This design was run with a modified .lib file in place of the original IHP SG13G2 PDK's. Gate delays, capacitances and power were changed (see the excerpt below), so these are not the results of the original IHP SG13G2. The PDK's .lef, .gds and wire RC files are unchanged.

## config.mk

```make
export PLATFORM = ihp-sg13g2
export DESIGN_NAME = lcm_stein
export DESIGN_NICKNAME = d
export VERILOG_FILES = /design/src/rtl/lcm_stein.sv
export SDC_FILE = /design/constraint.sdc
export NUM_CORES = 1
export LEC_CHECK = 0
export BUFFER_PORTS_ARGS = -buffer_cell sg13g2_buf_2
export CELL_PAD_IN_SITES_DETAIL_PLACEMENT = 0
export CELL_PAD_IN_SITES_GLOBAL_PLACEMENT = 1
export CORE_AREA = 20 20 274 277
export DETAILED_ROUTE_END_ITERATION = 10
export DIE_AREA = 0 0 294 297
export LIB_FILES = /design/modified/sg13g2_stdcell_typ_1p20V_25C.lib
export PLACE_DENSITY_LB_ADDON = 0.2
export SLEW_MARGIN = 20
export SYNTH_ARGS = -nofsm -noshare
export SYNTH_HDL_FRONTEND = slang
export SYNTH_SLANG_ARGS = --single-unit
```

## constraint.sdc

```tcl
create_clock -name clk -period 2.9 [get_ports clk]
set_input_delay 0.29 -clock clk [delete_from_list [all_inputs] [get_ports clk]]
set_output_delay 0.29 -clock clk [all_outputs]
set_load 0.05 [all_outputs]
```

## src/rtl/lcm_stein.sv

```systemverilog
// lcm_stein: sequential GCD/LCM engine.
// The GCD comes from Stein's binary algorithm. The LCM is then formed as
// (a / gcd) * b, using a restoring divider followed by a shift-add multiplier.
// Both results are registered together when the engine reaches its DONE state.
module lcm_stein #(
  parameter int WIDTH = 8
) (
  input  logic               clk,
  input  logic               reset,
  input  logic               start,
  input  logic [WIDTH-1:0]   a,
  input  logic [WIDTH-1:0]   b,
  output logic               busy,
  output logic               done,
  output logic [WIDTH-1:0]   gcd_out,
  output logic [2*WIDTH-1:0] result
);

  localparam int KW = $clog2(WIDTH + 1);

  typedef enum logic [2:0] {
    IDLE,
    ZERO,
    SHIFT,
    REDUCE,
    DIV,
    MUL,
    DONE
  } state_t;

  state_t state, state_next;

  // Captured operands, kept for the divide and multiply phases.
  logic [WIDTH-1:0]   ra, rb;
  // Stein working pair and the shared power of two removed from both.
  logic [WIDTH-1:0]   x, y;
  logic [KW-1:0]      k;
  logic [WIDTH-1:0]   g;
  // In DIV, dq holds the dividend and receives quotient bits. In MUL it is
  // the multiplier and shifts right.
  logic [WIDTH-1:0]   dq;
  logic [WIDTH-1:0]   rem;
  logic [KW-1:0]      cnt;
  logic [2*WIDTH-1:0] acc, mcand;

  // Step values for the divider and multiplier.
  logic [WIDTH:0]     trial;
  logic [WIDTH-1:0]   sub;
  logic               fits;
  logic [WIDTH-1:0]   rem_next;
  logic [WIDTH-1:0]   dq_next;
  logic [2*WIDTH-1:0] acc_next;
  logic               last;

  assign busy = (state != IDLE);
  assign done = (state == DONE);

  // One restoring-division step and one shift-add step, computed from the current registers.
  always_comb begin
    trial = {rem, dq[WIDTH-1]};
    fits  = (trial >= {1'b0, g});
    // When the trial fits, trial - g < g, so the low WIDTH bits hold the exact difference.
    sub      = trial[WIDTH-1:0] - g;
    rem_next = fits ? sub : trial[WIDTH-1:0];
    dq_next  = {dq[WIDTH-2:0], fits};
    acc_next = dq[0] ? (acc + mcand) : acc;
    last     = (cnt == KW'(WIDTH - 1));
  end

  // State register; reset aborts any computation immediately.
  always_ff @(posedge clk or posedge reset) begin
    // NOTE: sequential state is updated with non-blocking assignments so every
    // register samples pre-edge values, whatever the order of the statements.
    if (reset) state <= IDLE;
    else       state <= state_next;
  end

  // Next-state decode.
  always_comb begin
    // NOTE: the default assignment first keeps this block free of inferred latches.
    state_next = state;
    unique case (state)
      IDLE:    if (start) state_next = ((a == '0) || (b == '0)) ? ZERO : SHIFT;
      ZERO:    state_next = DONE;
      SHIFT:   if (x[0] || y[0]) state_next = REDUCE;
      REDUCE:  if (x[0] && y[0] && (x == y)) state_next = DIV;
      DIV:     if (last) state_next = MUL;
      MUL:     if (last) state_next = DONE;
      DONE:    state_next = IDLE;
      default: state_next = IDLE;
    endcase
  end

  // Datapath: operand capture, Stein steps, divide, multiply and output registers.
  always_ff @(posedge clk or posedge reset) begin
    if (reset) begin
      ra      <= '0;
      rb      <= '0;
      x       <= '0;
      y       <= '0;
      k       <= '0;
      g       <= '0;
      dq      <= '0;
      rem     <= '0;
      cnt     <= '0;
      acc     <= '0;
      mcand   <= '0;
      gcd_out <= '0;
      result  <= '0;
    end else begin
      unique case (state)
        IDLE: begin
          if (start) begin
            ra <= a;
            rb <= b;
            x  <= a;
            y  <= b;
            k  <= '0;
          end
        end
        ZERO: begin
          // gcd(0,n) = n and gcd(0,0) = 0; the LCM with a zero operand is 0.
          gcd_out <= ra | rb;
          result  <= '0;
        end
        SHIFT: begin
          if (!x[0] && !y[0]) begin
            x <= x >> 1;
            y <= y >> 1;
            k <= k + KW'(1);
          end
        end
        REDUCE: begin
          // This ordering guarantees the subtracted value is never the larger one.
          if (!x[0])      x <= x >> 1;
          else if (!y[0]) y <= y >> 1;
          else if (x > y) x <= (x - y) >> 1;
          else if (y > x) y <= (y - x) >> 1;
          else begin
            g   <= x << k;
            dq  <= ra;
            rem <= '0;
            cnt <= '0;
          end
        end
        DIV: begin
          rem <= rem_next;
          dq  <= dq_next;
          cnt <= cnt + KW'(1);
          if (last) begin
            cnt   <= '0;
            acc   <= '0;
            mcand <= {{WIDTH{1'b0}}, rb};
          end
        end
        MUL: begin
          acc   <= acc_next;
          mcand <= mcand << 1;
          dq    <= dq >> 1;
          cnt   <= cnt + KW'(1);
          if (last) begin
            gcd_out <= g;
            result  <= acc_next;
          end
        end
        default: ;
      endcase
    end
  end

endmodule

```

## ihp-sg13g2_excerpts/config.mk

```make
# Some lines of ihp-sg13g2/config.mk
# A value set with ?= is a default, which the design's own settings replace.
export DONT_USE_CELLS += \
sg13g2_lgcp_1 \
sg13g2_sighold \
sg13g2_slgcp_1 \
sg13g2_dfrbp_2
export IO_PLACER_V ?= Metal2
export IO_PLACER_H ?= Metal3
export MIN_ROUTING_LAYER    ?= Metal2
export MAX_ROUTING_LAYER    ?= Metal5
```

## ihp-sg13g2_excerpts/tech.lef

```lef
# Some lines of ihp-sg13g2/lef/sg13g2_tech.lef
LAYER Metal1
  TYPE ROUTING ;
  DIRECTION HORIZONTAL ;
  PITCH 0.42 ;
  WIDTH 0.16 ;
END Metal1
LAYER Metal2
  TYPE ROUTING ;
  DIRECTION VERTICAL ;
  PITCH 0.48 ;
  WIDTH 0.20 ;
END Metal2
LAYER Metal3
  TYPE ROUTING ;
  DIRECTION HORIZONTAL ;
  PITCH 0.42 ;
  WIDTH 0.20 ;
END Metal3
LAYER Metal4
  TYPE ROUTING ;
  DIRECTION VERTICAL ;
  PITCH 0.48 ;
  WIDTH 0.20 ;
END Metal4
LAYER Metal5
  TYPE ROUTING ;
  DIRECTION HORIZONTAL ;
  PITCH 0.42 ;
  WIDTH 0.20 ;
END Metal5
# Some lines of ihp-sg13g2/lef/sg13g2_stdcell.lef
SITE CoreSite
  CLASS CORE ;
  SIZE 0.48 BY 3.78 ;
END CoreSite
```

## ihp-sg13g2_excerpts/setRC.tcl

```tcl
# Some lines of ihp-sg13g2/setRC.tcl
# kohm/um and pF/um, for estimates until the routed wires are extracted.
set_layer_rc -layer Metal2 -resistance 2.53519E-03 -capacitance 1.69121E-04
set_layer_rc -layer Metal3 -resistance 1.54329E-03 -capacitance 1.82832E-04
set_layer_rc -layer Metal4 -resistance 6.31424E-04 -capacitance 1.66454E-04
set_layer_rc -layer Metal5 -resistance 6.84051E-04 -capacitance 8.57431E-05
set_wire_rc -signal -resistance 2.07259E-03 -capacitance 1.73072E-04
set_wire_rc -clock -resistance 2.48603E-03 -capacitance 1.44812E-04
```

## ihp-sg13g2_excerpts/modified/cells.lib

```liberty
/* modified .lib (not the original values) */
/* An excerpt, not the whole library; the values are the modified ones that the flow read. Cells:
   for some kinds of gate, the type with the most total area after synthesis of the first run. Some
   cells of the worst setup path after layout of the first run are included. Delay tables are given
   for some arcs of that path, cut to the rows and columns near its slews and loads. Of an arc's
   conditions, only those that set its delay on the path are kept. Further tables are examples, with
   their first few index points only. Everything else is left out. */
/* /design/modified/sg13g2_stdcell_typ_1p20V_25C.lib (modified) */
library (sg13g2_stdcell_typ_1p20V_25C) {
  delay_model : table_lookup;
  capacitive_load_unit (1,pf);
  leakage_power_unit : "1pW";
  time_unit : "1ns";
  voltage_unit : "1V";
  nom_voltage : 1.2;
  power_lut_template (POWER_7x7ds1) {
    variable_1 : input_transition_time;
    variable_2 : total_output_net_capacitance;
  }
  lu_table_template (TIMING_DELAY_7x7ds1) {
    variable_1 : input_net_transition;
    variable_2 : total_output_net_capacitance;
  }
  power_lut_template (passive_POWER_7x1ds1) {
    variable_1 : input_transition_time;
  }
  cell (sg13g2_a21o_1) {
    area : 12.7008;
    pin (X) {
      direction : "output";
      function : "((A1*A2)+B1)";
      timing () {
        related_pin : "A2";
        timing_sense : positive_unate;
        timing_type : combinational;
        when : "!B1";
        cell_rise (TIMING_DELAY_7x7ds1) {
          index_1 ("0.0966, 0.174, 0.3294");
          index_2 ("0.001, 0.0234");
          values ( \
            "0.162717, 0.260712", \
            "0.196196, 0.295702", \
            "0.246703, 0.348927" \
          );
        }
      }
    }
    pin (A1) {
      direction : "input";
      capacitance : 0.00271758;
    }
    pin (A2) {
      direction : "input";
      capacitance : 0.00280734;
    }
    pin (B1) {
      direction : "input";
      capacitance : 0.00263163;
    }
  }
  cell (sg13g2_a21oi_1) {
    area : 9.072;
    cell_leakage_power : 133.938;
    pin (Y) {
      direction : "output";
      function : "!((A1*A2)+B1)";
    }
    pin (A1) {
      direction : "input";
      capacitance : 0.00301392;
    }
    pin (A2) {
      direction : "input";
      capacitance : 0.00304949;
    }
    pin (B1) {
      direction : "input";
      capacitance : 0.00287829;
    }
  }
  cell (sg13g2_and2_1) {
    area : 9.072;
    cell_leakage_power : 222.928;
    pin (X) {
      direction : "output";
      function : "(A*B)";
      timing () {
        related_pin : "B";
        timing_sense : positive_unate;
        timing_type : combinational;
        cell_rise (TIMING_DELAY_7x7ds1) {
          index_1 ("0.0966, 0.174, 0.3294");
          index_2 ("0.001, 0.0234");
          values ( \
            "0.090586, 0.152558", \
            "0.109345, 0.172384", \
            "0.136405, 0.20169" \
          );
        }
      }
    }
    pin (A) {
      direction : "input";
      capacitance : 0.00322905;
    }
    pin (B) {
      direction : "input";
      capacitance : 0.00322087;
    }
  }
  cell (sg13g2_buf_1) {
    area : 7.2576;
    cell_leakage_power : 152.237;
    pin (X) {
      direction : "output";
      function : "A";
      timing () {
        related_pin : "A";
        timing_sense : positive_unate;
        timing_type : combinational;
        cell_rise (TIMING_DELAY_7x7ds1) {
          index_1 ("0.0186, 0.0966, 0.174");
          index_2 ("0.001, 0.0234");
          values ( \
            "0.0407547, 0.0945583", \
            "0.0680389, 0.122367", \
            "0.0851062, 0.140039" \
          );
        }
      }
    }
    pin (A) {
      direction : "input";
      capacitance : 0.00233129;
    }
  }
  cell (sg13g2_dfrbpq_1) {
    area : 48.9888;
    cell_leakage_power : 663.671;
    pin (Q) {
      direction : "output";
      function : "IQ";
      timing () {
        related_pin : "CLK";
        timing_sense : non_unate;
        timing_type : rising_edge;
        cell_rise (TIMING_DELAY_7x7ds1) {
          index_1 ("0.0186, 0.0966");
          index_2 ("0.0234, 0.039, 0.0648");
          values ( \
            "0.170598, 0.203951, 0.259291", \
            "0.199971, 0.233413, 0.288477" \
          );
        }
      }
    }
    pin (CLK) {
      direction : "input";
      capacitance : 0.00390525;
      internal_power () {
        rise_power (passive_POWER_7x1ds1) {
          index_1 ("0.0186, 0.0966");
          values ( \
            "0.00563387, 0.00543685" \
          );
        }
      }
    }
    pin (D) {
      direction : "input";
      capacitance : 0.00200166;
    }
    pin (RESET_B) {
      direction : "input";
      capacitance : 0.00717219;
    }
    ff (IQ,IQN) {
      clear : "RESET_B'";
      clocked_on : "CLK";
      next_state : "D";
    }
  }
  cell (sg13g2_inv_1) {
    area : 5.4432;
    cell_leakage_power : 80.0141;
    pin (Y) {
      direction : "output";
      function : "!(A)";
      timing () {
        related_pin : "A";
        timing_sense : negative_unate;
        timing_type : combinational;
        cell_rise (TIMING_DELAY_7x7ds1) {
          index_1 ("0.0186, 0.0966");
          index_2 ("0.001, 0.0234, 0.039");
          values ( \
            "0.0185082, 0.0764072, 0.115323", \
            "0.0358501, 0.114641, 0.155108" \
          );
        }
      }
    }
    pin (A) {
      direction : "input";
      capacitance : 0.00338359;
    }
  }
  cell (sg13g2_mux2_1) {
    area : 18.144;
    cell_leakage_power : 263.583;
    pin (X) {
      direction : "output";
      function : "(!S*A0)+(S*A1)";
      timing () {
        related_pin : "A0";
        timing_sense : positive_unate;
        timing_type : combinational;
        cell_rise (TIMING_DELAY_7x7ds1) {
          index_1 ("0.0186, 0.0966, 0.174");
          index_2 ("0.001, 0.0234, 0.039");
          values ( \
            "0.0878716, 0.166418, 0.21579", \
            "0.127371, 0.206288, 0.255768", \
            "0.154251, 0.234161, 0.283799" \
          );
        }
      }
      internal_power () {
        related_pin : "S";
        rise_power (POWER_7x7ds1) {
          index_1 ("0.0186, 0.0966, 0.174");
          index_2 ("0.001, 0.0234, 0.039");
          values ( \
            "0.00580913, 0.00605272, 0.00607032", \
            "0.00575068, 0.00598191, 0.00601928", \
            "0.00573071, 0.00591663, 0.00595605" \
          );
        }
      }
    }
    pin (A0) {
      direction : "input";
      capacitance : 0.00316983;
    }
    pin (A1) {
      direction : "input";
      capacitance : 0.00328846;
    }
    pin (S) {
      direction : "input";
      capacitance : 0.00575735;
    }
  }
  cell (sg13g2_nand2_1) {
    area : 7.2576;
    cell_leakage_power : 128.368;
    pin (Y) {
      direction : "output";
      function : "!(A*B)";
    }
    pin (A) {
      direction : "input";
      capacitance : 0.00369399;
    }
    pin (B) {
      direction : "input";
      capacitance : 0.00381199;
    }
  }
  cell (sg13g2_nand3_1) {
    area : 9.072;
    pin (Y) {
      direction : "output";
      function : "!(A*B*C)";
      timing () {
        related_pin : "B";
        timing_sense : negative_unate;
        timing_type : combinational;
        cell_fall (TIMING_DELAY_7x7ds1) {
          index_1 ("0.0186, 0.0966");
          index_2 ("0.001, 0.0234, 0.039");
          values ( \
            "0.0741076, 0.262214, 0.391485", \
            "0.110228, 0.31006, 0.439984" \
          );
        }
      }
    }
    pin (A) {
      direction : "input";
      capacitance : 0.00368611;
    }
    pin (B) {
      direction : "input";
      capacitance : 0.00385215;
    }
    pin (C) {
      direction : "input";
      capacitance : 0.00381334;
    }
  }
  cell (sg13g2_nor2_1) {
    area : 7.2576;
    cell_leakage_power : 84.582;
    pin (Y) {
      direction : "output";
      function : "!(A+B)";
      timing () {
        related_pin : "A";
        timing_sense : negative_unate;
        timing_type : combinational;
        cell_rise (TIMING_DELAY_7x7ds1) {
          index_1 ("0.0186, 0.0966");
          index_2 ("0.001, 0.0234");
          values ( \
            "0.049079, 0.202313", \
            "0.0767644, 0.238727" \
          );
        }
      }
    }
    pin (A) {
      direction : "input";
      capacitance : 0.0035576;
    }
    pin (B) {
      direction : "input";
      capacitance : 0.0034153;
    }
  }
  cell (sg13g2_o21ai_1) {
    area : 9.072;
    cell_leakage_power : 94.98;
    pin (Y) {
      direction : "output";
      function : "!((A1+A2)*B1)";
      timing () {
        related_pin : "A1";
        timing_sense : negative_unate;
        timing_type : combinational;
        cell_rise (TIMING_DELAY_7x7ds1) {
          index_1 ("0.0186, 0.0966, 0.174, 0.3294");
          index_2 ("0.0234, 0.039, 0.0648, 0.108");
          values ( \
            "0.2281, 0.337604, 0.518178, 0.82086", \
            "0.261153, 0.370945, 0.551775, 0.854227", \
            "0.28944, 0.399635, 0.580679, 0.883126", \
            "0.341211, 0.456033, 0.639096, 0.942107" \
          );
        }
      }
      internal_power () {
        related_pin : "B1";
        rise_power (POWER_7x7ds1) {
          index_1 ("0.0186, 0.0966, 0.174");
          index_2 ("0.001, 0.0234");
          values ( \
            "0.00132913, 0.00173218", \
            "0.00120876, 0.00154695", \
            "0.00132513, 0.00143342" \
          );
        }
      }
    }
    pin (A1) {
      direction : "input";
      capacitance : 0.003911;
    }
    pin (A2) {
      direction : "input";
      capacitance : 0.0038751;
    }
    pin (B1) {
      direction : "input";
      capacitance : 0.00372317;
    }
  }
  cell (sg13g2_or2_1) {
    area : 9.072;
    cell_leakage_power : 132.129;
    pin (X) {
      direction : "output";
      function : "(A+B)";
      timing () {
        related_pin : "A";
        timing_sense : positive_unate;
        timing_type : combinational;
        cell_rise (TIMING_DELAY_7x7ds1) {
          index_1 ("0.0186, 0.0966");
          index_2 ("0.001, 0.0234");
          values ( \
            "0.0648217, 0.140692", \
            "0.10756, 0.184032" \
          );
        }
      }
    }
    pin (A) {
      direction : "input";
      capacitance : 0.00328344;
    }
    pin (B) {
      direction : "input";
      capacitance : 0.00305517;
    }
  }
  cell (sg13g2_xnor2_1) {
    area : 14.5152;
    cell_leakage_power : 175.29;
    pin (Y) {
      direction : "output";
      function : "!(A^B)";
      timing () {
        related_pin : "B";
        timing_sense : non_unate;
        timing_type : combinational;
        cell_rise (TIMING_DELAY_7x7ds1) {
          index_1 ("0.0186, 0.0966, 0.174");
          index_2 ("0.001, 0.0234");
          values ( \
            "0.0480828, 0.183814", \
            "0.0769479, 0.220547", \
            "0.0950508, 0.255507" \
          );
        }
      }
    }
    pin (A) {
      direction : "input";
      capacitance : 0.00764563;
    }
    pin (B) {
      direction : "input";
      capacitance : 0.0069201;
    }
  }
}
```

(results with the modified .lib)
* Word-level counts from Yosys, hierarchy flattened
Index checks and enable logic that the tools add are counted.
** Cells by class
- Add/subtract/negate cells :: 6
- Multiply operators :: 0
- Divide/modulo/power cells :: 0
- Magnitude comparators :: 3
- Equality and inequality tests :: 22
- Shift-type cells :: 1
- Muxes and demuxes :: 49
- Bitwise gates (word level) :: 3
- Reductions and logical operators :: 29
** Operators with widths (count)
- $mux 8 :: 21
- $pmux 16 s2 :: 3
- $pmux 8 s3 :: 3
- $mux 16 :: 4
- $pmux 8 s2 :: 2
- $mux 4 :: 7
- $reduce_and 5->1 :: 5
- $sub 8x8->8 :: 3
- $ne 2x2->1 const B :: 10
- $pmux 3 s6 :: 1
- $add 16x16->16 :: 1
- $gt 8x8->1 :: 2
- $logic_not 8->1 :: 2
- $mux 3 :: 5
- $ne 3x3->1 const B :: 4
- $pmux 4 s3 :: 1
- $eq 3x3->1 const B :: 3
- $ge 9x8->1 :: 1
- $reduce_bool 3->1 :: 3
- $add 4x1->4 const B :: 2
- $eq 8x8->1 :: 1
- $or 8x8->8 :: 1
- $pmux 4 s2 :: 1
- $reduce_bool 2->1 :: 4
- 14 further kinds :: 23
** Storage, ports and cells
- Register bits :: 123
- Bits in latches :: 0
- RAM bits :: 0
- Bits in read-only memories :: 0
- Input bits :: 19
- Output and inout port bits :: 26
- Logic and storage cells :: 129
- Memories :: 0

* Logic depth before layout (Yosys ltp)
Gate-level depths: netlist of the first run.
- Depth in word-level cells :: 6
- Depth in mapped cells :: 12
- Mapped depth without buffers :: 9

* Worst setup path before layout of the first run
OpenSTA, ideal clock, no wires.
- Path type :: register -> register
- Start point :: reg mcand[1]
- End point :: reg acc[9]
- Library setup time :: 0.105 ns
- Arrival time :: 2.029 ns
- Required time :: 2.795 ns
- Setup slack :: 0.766 ns
- Stages on the path, launching flop included :: 11
- Path buffers :: 1
- Clock period less this slack :: 2.134 ns
- Path through :: dfrbpq_1 -> buf_16 -> or2_1 -> a221oi_1 -> o21ai_1 -> a221oi_1 -> o21ai_1 -> a21oi_1 -> mux2_2 -> nand2b_1 -> a22oi_1
** Between the ends
- Word-level cells in the longest chain between the ends :: 3
** Ends and longest elaborated chain
- from (decl) :: RTL line 44 : logic [2*WIDTH-1:0] acc, mcand;
- from (signal assigned) :: RTL line 153 : mcand <= {{WIDTH{1'b0}}, rb};
- from (signal assigned) :: RTL line 158 : mcand <= mcand << 1;
- $add 16x16->16 :: RTL line 66 : acc_next = dq[0] ? (acc + mcand) : acc;
- $mux 16 :: RTL line 66
- $pmux 16 s2 :: RTL line 111 : unique case (state)
- to (signal assigned) :: RTL line 157 : acc <= acc_next;
- to (decl) :: RTL line 44
No other way between the ends.
A chain may end at the register's enable or synchronous reset.

* Final worst setup path of the first run
- Start point :: reg mcand[0]
- End point :: reg result[11]
** Between the ends
- Word-level cells in the longest chain between the ends :: 4
** Ends and longest elaborated chain
- $add 16x16->16 :: RTL line 66
- $mux 16 :: RTL line 66
- $mux 16 :: RTL line 161 : if (last) begin
- $pmux 16 s2 :: RTL line 111
- to (signal assigned) :: RTL line 163 : result <= acc_next;
- to (decl) :: RTL line 16 : output logic [2*WIDTH-1:0] result
No other way between the ends. The select of a mux whose other input is x is not followed.

* Cells and area after synthesis of the first run, for the excerpt's cell types
** Instances and area
- dfrbpq_1 :: count 123, total area 6025.6 µm²
- mux2_1 :: count 52, total area 943.5 µm²
- o21ai_1 :: count 92, total area 834.6 µm²
- buf_1 :: count 91, total area 660.4 µm²
- nor2_1 :: count 77, total area 558.8 µm²
- a21oi_1 :: count 60, total area 544.3 µm²
- a21o_1 :: count 42, total area 533.4 µm²
- nand2_1 :: count 73, total area 529.8 µm²
- xnor2_1 :: count 27, total area 391.9 µm²
- nand3_1 :: count 37, total area 335.7 µm²
- inv_1 :: count 52, total area 283.0 µm²
- and2_1 :: count 21, total area 190.5 µm²
- or2_1 :: count 13, total area 117.9 µm²
- other types (20) :: count 243, total area 2692.9 µm²
- all cells :: count 1003, total area 14642.5 µm²

* Worst setup path after layout of the first run, arc by arc
Extracted parasitics: loads include the wires, and delays are computed at the effective capacitance, not at the whole load.
** Launch
- Path type :: register -> register
- Clock arrival at the launching flip-flop :: 0.3108 ns
** Arcs
- dfrbpq_1 :: timing arc CLK to Q, edges rise to rise, wire delay to the input 0.0000 ns, slew at the input 0.0216 ns, fanout 6, load capacitance 0.0308 pF, cell delay 0.1874 ns, arrival at the output 0.4982 ns
- and2_1 :: timing arc B to X, edges rise to rise, wire delay to the input 0.0001 ns, slew at the input 0.1003 ns, fanout 3, load capacitance 0.0188 pF, cell delay 0.1407 ns, arrival at the output 0.6390 ns
- a221oi_1 :: timing arc B1 to Y, edges rise to fall, wire delay to the input 0.0003 ns, slew at the input 0.0776 ns, fanout 3, load capacitance 0.0135 pF, cell delay 0.1752 ns, arrival at the output 0.8145 ns
- o21ai_1 :: timing arc A1 to Y, edges fall to rise, wire delay to the input 0.0001 ns, slew at the input 0.1734 ns, fanout 7, load capacitance 0.0321 pF, cell delay 0.3504 ns, arrival at the output 1.1650 ns
- a221oi_1 :: timing arc B1 to Y, edges rise to fall, wire delay to the input 0.0003 ns, slew at the input 0.3476 ns, fanout 2, load capacitance 0.0107 pF, cell delay 0.2697 ns, arrival at the output 1.4350 ns
- o21ai_1 :: timing arc A1 to Y, edges fall to rise, wire delay to the input 0.0002 ns, slew at the input 0.2102 ns, fanout 7, load capacitance 0.0430 pF, cell delay 0.4399 ns, arrival at the output 1.8751 ns
- nand2_1 :: timing arc A to Y, edges rise to fall, wire delay to the input 0.0012 ns, slew at the input 0.4548 ns, fanout 1, load capacitance 0.0078 pF, cell delay 0.2125 ns, arrival at the output 2.0888 ns
- xnor2_1 :: timing arc B to Y, edges fall to rise, wire delay to the input 0.0001 ns, slew at the input 0.1652 ns, fanout 4, load capacitance 0.0188 pF, cell delay 0.2187 ns, arrival at the output 2.3076 ns
- a21o_1 :: timing arc A2 to X, edges rise to rise, wire delay to the input 0.0004 ns, slew at the input 0.1978 ns, fanout 1, load capacitance 0.0050 pF, cell delay 0.2218 ns, arrival at the output 2.5298 ns
- nand3_1 :: timing arc B to Y, edges rise to fall, wire delay to the input 0.0000 ns, slew at the input 0.0532 ns, fanout 1, load capacitance 0.0030 pF, cell delay 0.1070 ns, arrival at the output 2.6369 ns
** End of the path
- Arrival time :: 2.6369 ns
- Required time :: 3.1114 ns
- Setup slack :: 0.4746 ns

(results with the modified .lib)
==> results.yml, run 1 <==
status:
  status: "finished with violations"
  violations: "fanout limit"
grt:
  grt_pass1_vias: 7440
  grt_pass1_wl_um: 52900
  grt-ovfl-total: 0
  grt_max_degree: 17
  track_usage_pct: 5.23
  antenna_found_initial: 0
clocking:
  clock-root-buffer: "buf_8"
  clockBufferDepth: 3
  clock_latency_ns: 0.32
  cts_inserted_buffers: 49
  cts_tree: "done"
  clkTransAtPathRegs_ns: 0.02
  post-cts-setup-buffers: 0
  h-tree-depth: 5
  clkSinkCount: 123
  ctsResizeCount: 0
  postCtsHoldBufs: 0
timing:
  worst_pin_slew_ns: 0.517
  relSlewSlack_pct: 79.4
  setup_viol: 0
  drv_fanout: 1
  post-route-period-util_pct: 83.6
  slew_viol_final: 0
  fin_worst_skew_ns: 0.0374
  hold_violations: 0
  setup_tns_ns: 0
  period_needed_ns: 2.43
  max_freq_ghz: 0.412
  rsz0062_at_grt: "no"
logic_synthesis:
  synth_nets: 1022
  synth.avg_cell_area_um2: 14.6
  synth.most_common_cell: "dfrbpq_1"
  synth_commonest_cells: "dfrbpq_1, o21ai_1, buf_1, nor2_1, nand2_1"
  ys.warnings.count: 1
  synth_ff_type: "dfrbpq_1"
  netlist.area_leader.share_pct: 41.2
  synth_area_leaders: "dfrbpq_1, mux2_1, o21ai_1"
  synthCells: 1003
  yosysSeqAreaShare_pct: 41.2
  yosys.area.top_type: "dfrbpq_1"
  yosysUniqueCellTypes: 33
  ys_ff_latch: 123
  syn_area_um2: 14600
die:
  initial_core_util_pct: 22.8
  tapCellCount: 0
  dieArea_um2: 87300
  core_area_um2: 64200
  rows: 67
  io_pins: 45
  die_h_um: 297
  die_x_um: 294
detailed_routing:
  dr.max_layer_used: "Metal5"
  wire_per_inst_um: 31.4
  initialDrtViolationCount: 209
  wl_metal3_um: 15200
  wl_metal4_um: 349
  first_pass_iters: 4
  ant_nets: 0
  via_count: 7024
  routed_wl_um: 34200
  vias_per_cell: 6.45
  drc: 0
  wl_metal2_um: 18600
power:
  p_per_area_nw_per_um2: 336
  max-vdd-ir-drop_mv: 6.84
  p_leak_uw: 3.58
run:
  cap_violations: 0
setup_path:
  arrival_ns: 2.64
  start_kind: "register"
  crit_fanout: 7
  cp.required_ns: 3.11
  timing_worst_setup_path_type: "register to register"
  end_kind: "register"
final_layout:
  area_delta_synth_final_pct: 12.5
  num-nets-final: 1105
  antennaDiodeCount: 0
  design_area_um2: 16500
  drive_above_1_share_pct: 9.64
place:
  postPlaceCellArea_um2: 14900
  hpwl_um: 26300
  gp_congestion: 0.465
  port_buffers: 44
min_path:
  hold_class: "primary input to register"
critical path, stage by stage, from the launching register on:
cell	delay, ns
dfrbpq_1	0.19
and2_1	0.14
a221oi_1	0.18
o21ai_1	0.35
a221oi_1	0.27
o21ai_1	0.44
nand2_1	0.21
xnor2_1	0.22
a21o_1	0.22
nand3_1	0.11
layout make-up:
| type | instances | area [um^2] |
|---|---|---|
| flip-flops and latches | 123 | 6030 |
| repair buffers | 133 | 1050 |
| multi-input cells | 727 | 7550 |
| inverters | 52 | 285 |
| clock buffers | 54 | 1580 |
| fillers | 4508 | 47700 |
metrics by stage:
| stage | total power, uW | setup WS, ns | hold WS [ns] | std cells | util, % |
|---|---|---|---|---|---|
| after global placement | 4010 | 0.472 | 0.246 | 1035 | 23.2 |
| after global routing | 6010 | 0.166 | 0.156 | 1089 | 25.7 |
| after detailed placement | 4000 | 0.441 | 0.247 | 1035 | 23.2 |
| after floorplan | 3380 | 0.766 | 0.231 | 1003 | - |
| after CTS | 5620 | 0.441 | 0.178 | 1089 | 25.7 |
| final | 5540 | 0.475 | 0.209 | 1089 | 25.7 |
cells by family (layout without fill, tap and decap cells):
logic type / Yosys count / after routing / synth area share [%]
mux: 55 / 55 / 7.10
xor+xnor: 39 / 39 / 3.87
buf+inv: 153 / 239 / 7.31
simple gates: 389 / 389 / 23.5
flops: 123 / 123 / 41.2
compound gates: 244 / 244 / 17.0
worst paths after layout:
path                            from    endpoint  slack, ns  cells after the start
max                         mcand[0]  result[11]       0.47                      9
min                             b[2]       rb[2]       0.21                      2
max reg2reg                 mcand[0]  result[11]       0.47                      9
min reg2reg                result[9]   result[9]       0.25                      2
max in group asynchronous      reset        g[0]       1.85                      5
min in group asynchronous      reset      rem[7]       0.25                      2
cell usage in the layout (no fill, tap or decap), types with 42 or more instances in the layout:
cell	count
dfrbpq_1	123
o21ai_1	92
buf_1	89
nor2_1	77
nand2_1	73
a21oi_1	60
mux2_1	52
inv_1	51
nor3_1	45
buf_2	44
a21o_1	42
metal layers:
| metal | vias to the layer above | track usage [%] |
|---|---|---|
| Metal1 | 3728 | - |
| Metal2 | 3230 | 12.7 |
| Metal3 | 64 | 8.60 |
| Metal4 | 2 | 0.00486 |
| Metal5 | - | 0 |
sequential cells by signal, summed over array words and instances, names as in the netlist:
signal   flops
dq           8
x            8
g            8
state        3
mcand       16
acc         16
ra           8
cnt          4
rb           8
y            8
gcd_out      8
k            4
rem          8
result      16
report_power, final:
group / total (uW) / internal (uW) / switching (uW)
Sequential: 1790 / 1460 / 327
Clock: 1600 / 814 / 778
Combinational: 2160 / 720 / 1440
Total: 5540 / 3000 / 2540
Power figures use the tool's default switching activity.
==> inputs of run 2 (changes only) <==
- clock period: 2.9 -> 2.35 ns (I/O delays scaled with it)
(results with the modified .lib)
==> results.yml, run 2 (synthesis results as in run 1) <==
status:
  status: "finished with violations"
  violations: "fanout limit"
power:
  p_leak_uw: 3.57
  p_per_area_nw_per_um2: 412
  max-vdd-ir-drop_mv: 5.26
final_layout:
  final_cells: 1116
  fillerInstances: 4490
  mostFrequentLayoutCell: "dfrbpq_1"
  area_delta_synth_final_pct: 14.1
  biggestRegsByFlops: "acc (16), mcand (16), result (16)"
  multiInputGateArea_um2: 7560
  seq_area_um2: 6030
  drive_above_1_share_pct: 10.1
  finish.utilization_pct: 26.0
  num-nets-final: 1132
  antennaDiodeCount: 0
  mostFrequentLayoutCells: "dfrbpq_1, buf_1, o21ai_1"
place:
  dp.cells: 1059
  port_buffers: 44
  place_ws_ns: 0.162
  gp_congestion: 0.465
  hpwl_um: 26900
timing:
  hold_violations: 0
  max_freq_ghz: 0.466
  rsz0062_at_grt: "no"
  period_needed_ns: 2.14
  drv_fanout: 1
  setup_tns_ns: 0
  fin_ws_ns: 0.206
  relSlewSlack_pct: 81.4
  post-route-period-util_pct: 91.3
  worst_pin_slew_ns: 0.468
  slew_viol_final: 0
  setup_viol: 0
  fin_worst_skew_ns: 0.00606
grt:
  antenna_found_initial: 0
  grt_pass1_wl_um: 53600
  track_usage_pct: 5.32
  grt_pass1_vias: 7610
  grt-ovfl-total: 0
  grt_max_degree: 17
die:
  initial_core_util_pct: 22.8
  die_x_um: 294
  core_area_um2: 64200
  io_pins: 45
  rows: 67
  die_h_um: 297
  tapCellCount: 0
  dieArea_um2: 87300
detailed_routing:
  wire_per_inst_um: 31.4
  via_count: 7187
  vias_per_cell: 6.44
  initialDrtViolationCount: 260
  routed_wl_um: 35000
  first_pass_iters: 4
  drc: 0
  ant_nets: 0
setup_path:
  timing_worst_setup_path_type: "register to register"
  cp.required_ns: 2.55
  start_kind: "register"
  arrival_ns: 2.34
  crit_fanout: 6
  end_kind: "register"
clocking:
  postCtsHoldBufs: 0
  clock-root-buffer: "buf_8"
  cts_tree: "done"
  h-tree-depth: 5
  clock_latency_ns: 0.30
  clkSinkCount: 123
  clkTransAtPathRegs_ns: 0.02
  cts_inserted_buffers: 49
  clockBufferDepth: 3
min_path:
  hold_class: "primary input to register"
run:
  cap_violations: 0
[run 2: path summary, 6_finish.rpt]
path,endpoint,slack [ns],cells after the start,startpoint
max,rem[1],0.21,9,g[1]
max in group asynchronous,rb[2],1.49,5,reset
max reg2reg,rem[1],0.21,9,g[1]
min,rb[6],0.15,2,b[6]
min in group asynchronous,result[13],0.18,2,reset
min reg2reg,cnt[2],0.25,1,cnt[2]
[run 2: per-layer routing]
metal | track usage [%] | routed length [um]
Metal5 | 0 | 0
Metal4 | 0 | 283
Metal3 | 8.97 | 16000
Metal2 | 12.6 | 18700
[run 2: cell type report]
class                      instances  share of cell area (%)
inverter                          52                    1.70
multi-input combinational        727                    45.2
clock buffer                      54                    9.43
sequential                       123                    36.1
timing repair buffer             160                    7.58
[run 2: where the power goes]
part	total, uW	internal, uW	switching, uW
Sequential	2200	1810	389
Clock	1950	1000	945
Combinational	2730	909	1830
[run 2: stage by stage]
step / power (uW) / hold slack (ns) / cell area, um^2
finish: 6880 / 0.147 / 16700
global route: 7470 / 0.111 / 16700
CTS: 6970 / 0.114 / 16700
detailed placement: 4970 / 0.247 / 15100
global placement: 4980 / 0.243 / 15100
floorplan: 4170 / 0.231 / 14600
[run 2: worst max-delay path, stage by stage (launching register included)]
cell and delay, ns:
dfrbpq_1 0.17, nand2b_1 0.15, a221oi_1 0.38, a21o_1 0.25, a22oi_1 0.13, nor2b_1 0.20
nor2_1 0.25, nor4_1 0.29, xnor2_1 0.16, o21ai_1 0.08
[run 2: timing repair]
item                       4_1_cts  5_1_grt
resized for setup                0        2
setup buffers                    0        3
setup endpoints to repair        0       21
==> inputs of run 3 (changes only) <==
- CORE_AREA: 20 20 274 277 -> 18 18 272 275
- DIE_AREA: 0 0 294 297 -> 0 0 290 293
(results with the modified .lib)
==> results.yml, run 3 (synthesis results as in run 1) <==
timing:
  rsz0062_at_grt: "no"
  post-route-period-util_pct: 90.1
  drv_fanout: 1
  relSlewSlack_pct: 80.0
  hold_violations: 0
  slew_viol_final: 0
  fin_worst_skew_ns: 0.00437
  period_needed_ns: 2.12
  setup_tns_ns: 0
  worst_pin_slew_ns: 0.501
  max_freq_ghz: 0.473
  setup_viol: 0
die:
  initial_core_util_pct: 22.8
  die_x_um: 290
  die_h_um: 293
  io_pins: 45
  core_area_um2: 64200
  dieArea_um2: 85000
  tapCellCount: 0
  rows: 67
place:
  port_buffers: 44
  hpwl_um: 26700
  dp.cells: 1060
  gp_congestion: 0.459
run:
  cap_violations: 0
power:
  p_leak_uw: 3.57
  p_per_area_nw_per_um2: 413
  max-vdd-ir-drop_mv: 16.4
setup_path:
  cp_slowest_stage_delay_ns: 0.21
  reg2reg_depth: 12
  cp.required_ns: 2.56
  path_delay_family: "compound AO/OA/AOI/OAI gates"
  path_depth: 12
  critical_path.cell_chain: "and2_1 > a221oi_1 > buf_2 > o21ai_1 > a221oi_1 > buf_1 > o21ai_1 > buf_1 > nand4_1 > and3_1 > a21o_1 > a21o_1"
  start_kind: "register"
  arrival_ns: 2.32
  timing_worst_setup_path_type: "register to register"
  crit_fanout: 6
  path_buf_inv: 3
  crit_slowest_cell: "o21ai_1"
  r2r_setup_slack_ns: 0.23
  end_kind: "register"
detailed_routing:
  routed_wl_um: 34400
  vias_per_cell: 6.45
  via_count: 7200
  first_pass_iters: 4
  initialDrtViolationCount: 319
  drc: 0
  ant_nets: 0
  wire_per_inst_um: 30.8
grt:
  antenna_found_initial: 0
  grt_pass1_wl_um: 53600
  grt_max_degree: 17
  grt-ovfl-total: 0
  grt_pass1_vias: 7593
  track_usage_pct: 5.47
final_layout:
  fillerInstances: 4486
  final_cells: 1117
  multiInputGateArea_um2: 7560
  drive_above_1_share_pct: 9.94
  area_delta_synth_final_pct: 14.1
  seq_area_um2: 6030
  mostFrequentLayoutCell: "dfrbpq_1"
  antennaDiodeCount: 0
  num-nets-final: 1133
  biggestRegsByFlops: "acc (16), mcand (16), result (16)"
  mostFrequentLayoutCells: "dfrbpq_1, buf_1, o21ai_1"
clocking:
  postCtsHoldBufs: 0
  clkTransAtPathRegs_ns: 0.02
  h-tree-depth: 5
  cts_tree: "done"
  clockBufferDepth: 3
  clock-root-buffer: "buf_8"
  cts_inserted_buffers: 49
  clkSinkCount: 123
  clock_latency_ns: 0.30
status:
  violations: "fanout limit"
  status: "finished with violations"
min_path:
  worstHoldPathCells: 2
  hold_class: "primary input to register"
-- run 3: cell type report --
type | instances | area share, %
Multi-Input combinational cell | 727 | 45.2
Sequential cell | 123 | 36.1
Clock buffer | 54 | 9.44
Timing Repair Buffer | 161 | 7.55
Inverter | 52 | 1.71
-- run 3: what timing repair did --
action	4_1_cts	5_1_grt
setup buffers	0	3
endpoints found under the hold margin	0	0
setup endpoints to repair	0	19
gates resized for setup	0	3
-- run 3: metal layers --
layer   share of wire [%]  wire length (um)  track usage, %
Metal5             0.0058                 2               0
Metal2                 53             18300            13.3
Metal4                1.2               413               0
Metal3                 46             15700            9.02
-- run 3: path summary, 6_finish.rpt --
path,end,startpoint
worst max-delay path,acc[14],mcand[0]
worst min-delay path,rb[6],b[6]
worst max register to register,acc[14],mcand[0]
worst min register to register,cnt[2],cnt[2]
max in group asynchronous,ra[7],reset
min in group asynchronous,rem[6],reset
-- run 3: where the power goes --
group | internal, uW | switching, uW
logic | 920 | 1820
registers | 1810 | 388
clock network | 1000 | 951
total | 3730 | 3160
-- run 3: through the flow --
step	instance area (um^2)	setup WS (ns)	hold slack, ns	total power [uW]	util [%]
after floorplan	14600	0.216	0.231	4170	-
after global placement	15100	0.139	0.249	5000	23.5
after detailed placement	15100	0.111	0.243	4980	23.5
after CTS	16700	0.0944	0.129	6970	26.0
after global routing	16700	0.0152	0.131	7500	26.0
final	16700	0.234	0.150	6890	26.0
